<file path="config.mk">
export PLATFORM = ihp-sg13g2
export DESIGN_NAME = note_sequencer
export DESIGN_NICKNAME = d
export VERILOG_FILES = /design/src/rtl/note_sequencer.sv
export SDC_FILE = /design/constraint.sdc
export NUM_CORES = 2
export LEC_CHECK = 0
export BUFFER_PORTS_ARGS = -buffer_cell sg13g2_buf_2
export CAP_MARGIN = 20
export CORE_UTILIZATION = 60
export CTS_BUF_LIST = sg13g2_buf_8
export DETAILED_ROUTE_END_ITERATION = 10
export PLACE_DENSITY_LB_ADDON = 0.08
export SKIP_LAST_GASP = 1
export SLEW_MARGIN = 25
export SYNTH_ARGS = -nofsm -noshare
export SYNTH_HDL_FRONTEND = slang
export SYNTH_SLANG_ARGS = --single-unit
</file>
<file path="constraint.sdc">
create_clock -name clk -period 2.5 [get_ports clk]
set_clock_uncertainty 0.15 [all_clocks]
set_input_delay 0.375 -clock clk [delete_from_list [all_inputs] [get_ports clk]]
set_output_delay 0.375 -clock clk [all_outputs]
set_load 0.005 [all_outputs]
</file>
<file path="src/rtl/note_sequencer.sv">
// note_sequencer: programmable step sequencer feeding the synth voice.
// A small step table holds {osc_count, length, gate} per entry; the
// sequencer walks it at a fixed tick rate and loops while run is high.
module note_sequencer #(
    parameter int STEPS    = 16,
    parameter int AW       = 4,
    parameter int TICK_DIV = 20480
) (
    input  logic          clk,
    input  logic          rst,
    input  logic          wr_en,
    input  logic [AW-1:0] wr_addr,
    input  logic [31:0]   wr_count,
    input  logic [7:0]    wr_len,
    input  logic [7:0]    wr_gate,
    input  logic          run,
    input  logic [AW-1:0] loop_len,
    output logic          trig,
    output logic [31:0]   osc_count,
    output logic [AW-1:0] step,
    output logic          busy
);

    localparam int PW = (TICK_DIV > 1) ? $clog2(TICK_DIV) : 1;

    typedef enum logic [1:0] {
        IDLE = 2'd0,
        LOAD = 2'd1,
        PLAY = 2'd2
    } state_t;

    state_t state_reg, state_next;

    logic [AW-1:0] step_reg, step_next;
    logic          trig_reg, trig_next;
    logic [31:0]   osc_reg, osc_next;
    logic [PW-1:0] presc_reg, presc_next;
    logic [7:0]    ticks_reg, ticks_next;
    logic [7:0]    len_reg, len_next;
    logic [7:0]    gate_reg, gate_next;

    // Step table: {count[31:0], len[7:0], gate[7:0]}
    logic [47:0]   table_mem [STEPS];
    logic [47:0]   rd_data_reg;
    logic [AW-1:0] rd_addr;

    logic [31:0]   rd_count;
    logic [7:0]    rd_len;
    logic [7:0]    rd_gate;

    logic [AW-1:0] adv_step;
    logic          tick_wrap;
    logic [7:0]    ticks_inc;

    assign rd_count = rd_data_reg[47:16];
    assign rd_len   = rd_data_reg[15:8];
    assign rd_gate  = rd_data_reg[7:0];

    // The table is addressed with the step that will be current next cycle,
    // so the entry is already registered when the FSM sits in LOAD.
    assign rd_addr = step_next;

    // Table write port plus registered read; the read sees the pre-write
    // contents when both hit the same entry in one cycle.
    always_ff @(posedge clk) begin
        if (rst) begin
            for (int i = 0; i < STEPS; i++) begin
                table_mem[i] <= '0;
            end
            rd_data_reg <= '0;
        end else begin
            if (wr_en) begin
                table_mem[wr_addr] <= {wr_count, wr_len, wr_gate};
            end
            rd_data_reg <= table_mem[rd_addr];
        end
    end

    // State and datapath registers.
    always_ff @(posedge clk) begin
        if (rst) begin
            state_reg <= IDLE;
            step_reg  <= '0;
            trig_reg  <= 1'b0;
            osc_reg   <= '0;
            presc_reg <= '0;
            ticks_reg <= '0;
            len_reg   <= '0;
            gate_reg  <= '0;
        end else begin
            state_reg <= state_next;
            step_reg  <= step_next;
            trig_reg  <= trig_next;
            osc_reg   <= osc_next;
            presc_reg <= presc_next;
            ticks_reg <= ticks_next;
            len_reg   <= len_next;
            gate_reg  <= gate_next;
        end
    end

    assign adv_step  = (step_reg == loop_len) ? '0 : step_reg + AW'(1);
    assign tick_wrap = (presc_reg == PW'(TICK_DIV - 1));
    assign ticks_inc = ticks_reg + 8'd1;

    // Next-state logic: IDLE -> LOAD -> PLAY -> LOAD ... -> IDLE.
    always_comb begin
        state_next = state_reg;
        step_next  = step_reg;
        trig_next  = trig_reg;
        osc_next   = osc_reg;
        presc_next = presc_reg;
        ticks_next = ticks_reg;
        len_next   = len_reg;
        gate_next  = gate_reg;

        case (state_reg)
            IDLE: begin
                trig_next = 1'b0;
                if (run) begin
                    state_next = LOAD;
                    step_next  = '0;
                end
            end

            LOAD: begin
                trig_next = 1'b0;
                if (rd_len == 8'd0) begin
                    // A skipped entry is a zero-length step: it advances the
                    // index, and honours run like any step end so that an
                    // all-skip table can still be stopped.
                    if (run) begin
                        step_next = adv_step;
                    end else begin
                        state_next = IDLE;
                    end
                end else begin
                    // Length and gate are latched so table writes during the
                    // step only take effect the next time this entry loads.
                    state_next = PLAY;
                    osc_next   = rd_count;
                    presc_next = '0;
                    ticks_next = '0;
                    len_next   = rd_len;
                    gate_next  = rd_gate;
                    trig_next  = (rd_gate != 8'd0);
                end
            end

            PLAY: begin
                if (tick_wrap) begin
                    presc_next = '0;
                    ticks_next = ticks_inc;
                    if (ticks_inc == gate_reg) begin
                        trig_next = 1'b0;
                    end
                    if (ticks_inc == len_reg) begin
                        trig_next = 1'b0;
                        if (run) begin
                            state_next = LOAD;
                            step_next  = adv_step;
                        end else begin
                            state_next = IDLE;
                        end
                    end
                end else begin
                    presc_next = presc_reg + PW'(1);
                end
            end

            default: begin
                state_next = IDLE;
                trig_next  = 1'b0;
            end
        endcase
    end

    assign trig      = trig_reg;
    assign osc_count = osc_reg;
    assign step      = step_reg;
    assign busy      = (state_reg != IDLE);

endmodule

</file>
==> metrics.csv <==
metric,value,unit
run status,"finished, violations left",
violated checks,"max-fanout violations, negative setup slack",
detailed-route vias per instance,5.66,
average instance area after synthesis,15.9,um2
final count of hold timing violations,0,
Starting DRT DRC Count,2165,
post-route DRC violation count,0,
H-tree lvl count,4,
wire length of the first global-routing pass,270000,um
top cell family by delay on the critical path,simple AND/OR/NAND/NOR gates,
sink of the worst hold path,table_mem[15][20]$_SDFFCE_PN0P_,
Required @ worst endpoint,2590,ps
transition time at the pin with the least slew margin,794,ps
combined area of all synthesized cells,0.0848,mm2
Post-Route WL,178000,um
number of buffers added on ports,97,
startpoint-to-endpoint class of the critical path,reg2reg,
launch instance of the worst register-to-register path,ticks_reg[1]$_SDFFE_PP0P_,
number of placement rows,99,
kind of end point of the critical path,flip-flop,
final setup slack of the worst path,-183,ps
Fill cells,6644,
total gr overflow,0,
number of buffers created by CTS,129,
worst flop-to-flop path endpoint,rd_data_reg[3]$_SDFF_PP0_,
maximum buffer depth of the clock tree,3,
TritonCTS clock tree,done,
initial antenna violation count,3,
layout cell share with drive strength beyond 1,0.0903,
io pins,98,
switching share of total power,0.175,
instance count along the most critical hold path,3,
portion of the clock cycle consumed by the worst path in the final layout,1.07,
die boundary height,411,um
clock slew at the register clock pins of the worst setup and hold paths,40,ps
total instance count after detailed placement,6622,
number of antenna-violating nets in the routed design,0,
Peak VDD IR,0.0125,V
Post-Layout Cell Count,6875,
setup slack of the worst register-to-register path,-180,ps
Layout area overhead,18.3,%
root buf cell,buf_8,
max FFs per register,768,
total design power,29.6,mW
die width,411,um
reported leakage power,3040,nW
number of buffers and inverters on the critical path,7,
Critical Path Fanout Max,8,
Core Box Area,0.140,mm2
number of vias in the routed layout,38900,
dpl cell area,0.0942,mm2
share of power burned in combinational logic,0.082,
slowest cell delay on critical path,260,ps
estimated wirelength of the detail-placed design,136000,um
sequential area share after synthesis,0.517,
starting utilization of the core area,0.603,
Tapcell Cnt,0,
clock power share,0.247,
final weighted congestion in routability-driven placement,0.490,
count of clock tree sinks,894,
number of detailed-routing iterations run before antenna repair,5,
power share of the sequential group,0.672,
minimum clock period,2680,ps
count of warnings emitted by yosys,1,
worst relative slew slack,0.683,
Peak Freq,373,MHz
Maximum Capacitance Violations,0,
setup repair after global routing missed its margin,yes,
post-synth top area share,0.517,
cell occurring most often along the worst timing path,buf_16,
Psw,5.18,mW
largest net degree at the start of global routing,17,
die area,0.169,mm2
crit path DAT,2780,ps
CP max-delay cell,or4_1,
Power per Cell Area,296,mW/mm2
ANT cells,0,
cell area after layout,0.100,mm2
element type at the critical path start,flip-flop,
Setup Viol. Count Final,47,
cell type with the largest total area after synthesis,dfrbpq_1,
post-synthesis cell count,5325,
Internal Dissipation,24.5,mW
Min-Delay Startpoint,wr_count[4],
synthesis-stage register bit count,894,
Area contributors post-synth,"dfrbpq_1 52%, nand2_1 12%, o21ai_1 7.5%",
dominant synthesized flop cell,dfrbpq_1,
cell-by-cell trace of the critical path,and3_2 > buf_8 > and2_2 > mux2_1 > or4_1 > o21ai_1 > a221oi_1 > buf_2 > buf_16 > buf_16 > buf_16 > buf_16 > buf_16 > nand2b_1 > nand3_1 > nand4_1 > o21ai_1,
Clock Latency Late Sink,410,ps
per-cell routed wire length,25.9,um
cell depth of the worst flop-to-flop path,17,
Layout Nets,6936,
max-slew violation total from the final report,0,
vias in the first global route,38700,
total global-route track usage,0.133,
worst min-delay path class,in2reg,
max-fanout violation count,1,
Cell variety after synth,37,
final cell utilization of the core,0.714,
[tightest hold or removal path, delay by kind of cell]
| family | cells | cell delay, ps |
|---|---|---|
| compound gates | 1 | 40 |
| simple gates | 1 | 50 |
| buf+inv | 1 | 120 |
[power by group through the flow]
stage,sequential (mW),clock [mW],combinational (mW)
after floorplan,20.0,0,1.33
after global placement,20.1,0,2.11
after detailed placement,20.1,0,2.13
after CTS,19.9,7.33,2.24
after global routing,19.9,7.82,2.65
final,19.9,7.32,2.42
[cell usage after synthesis (all sizes together) (15+ instances only)]
master and count:
nand2 1445, buf 571, a22oi 38, a21o 205, nor3 215, nand3 227, nor2 81, inv 216
nor4 15, nand2b 194, dfrbpq 894, nand4 77, or2 58, o21ai 703, and2 15, a21oi 109
mux2 199
[stage by stage]
stage | hold WS, ps | TNS [ps] | worst slack (ps)
finish | 70.4 | -4180 | -183
global route | 0.646 | -10940 | -284
CTS | 1.20 | -101 | -34.1
detailed placement | 122 | -7660 | -328
global placement | 119 | -4840 | -280
floorplan | 113 | 0 | 209
[worst max-delay path by stage]
stage | startpoint | to | slack [ps] | cells past startpoint
finish | ticks_reg[1]$_SDFFE_PP0P_ | rd_data_reg[3]$_SDFF_PP0_ | -180 | 17
global route | ticks_reg[1]$_SDFFE_PP0P_ | rd_data_reg[17]$_SDFF_PP0_ | -280 | 17
CTS | ticks_reg[0]$_SDFFE_PP0P_ | rd_data_reg[8]$_SDFF_PP0_ | -30 | 16
detailed placement | ticks_reg[0]$_SDFFE_PP0P_ | rd_data_reg[8]$_SDFF_PP0_ | -330 | 13
global placement | ticks_reg[1]$_SDFFE_PP0P_ | rd_data_reg[8]$_SDFF_PP0_ | -280 | 13
floorplan | ticks_reg[2]$_SDFFE_PP0P_ | rd_data_reg[4]$_SDFF_PP0_ | 210 | 17
[layout by cell type (no fill, tap or decap), types with 3 or more instances in the layout]
cell type / instances
nand2_1: 1392
tiehi: 894
dfrbpq_1: 890
o21ai_1: 703
buf_1: 649
buf_8: 242
nand3_1: 227
inv_1: 215
nor3_1: 214
buf_2: 206
a21o_1: 205
mux2_1: 199
nand2b_1: 194
a21oi_1: 96
nor2_1: 80
nand4_1: 77
buf_4: 59
or2_1: 58
nand2_2: 53
dlygate4sd3_1: 42
a22oi_1: 38
buf_16: 29
a21oi_2: 13
and2_1: 13
nor4_1: 11
a221oi_1: 11
nor2b_1: 10
xnor2_1: 10
nand3b_1: 8
xor2_1: 8
and3_1: 5
nor4_2: 4
dfrbpq_2: 4
and3_2: 3
[routing by layer]
metal	wire, um	track usage	up-vias
Metal1	-	-	20500
Metal2	88800	0.311	17400
Metal3	82300	0.226	975
Metal4	6600	0.00249	18
Metal5	106	0	-
[layout make-up]
| class | instances | area, um2 | share of cell area |
|---|---|---|---|
| repair buffers | 1098 | 12100 | 0.121 |
| tie cells | 894 | 6490 | 0.0647 |
| inverters | 216 | 1190 | 0.0119 |
| multi-input cells | 3643 | 33600 | 0.335 |
| clock buffers | 129 | 3040 | 0.0303 |
| clock inverters | 1 | 7.26 | 0.0000724 |
| flip-flops and latches | 894 | 43800 | 0.437 |
[cells by family after synthesis]
group	synth area share
AO/OA/AOI/OAI	0.125
XOR/XNOR	0.00308
buffers and inverters	0.0877
flip-flops	0.517
multiplexers	0.0426
other	0.0000856
AND/OR/NAND/NOR	0.225
[repair_timing]
item / CTS / global route
gates cloned: 0 / 0
gates resized for setup: 73 / 145
pin swaps: 35 / 79
setup endpoints to repair: 48 / 49
hold buffers: 39 / 3
hold endpoints to repair: 82 / 10
setup buffers: 53 / 36
No activity file was read; power rests on OpenSTA's default activity.
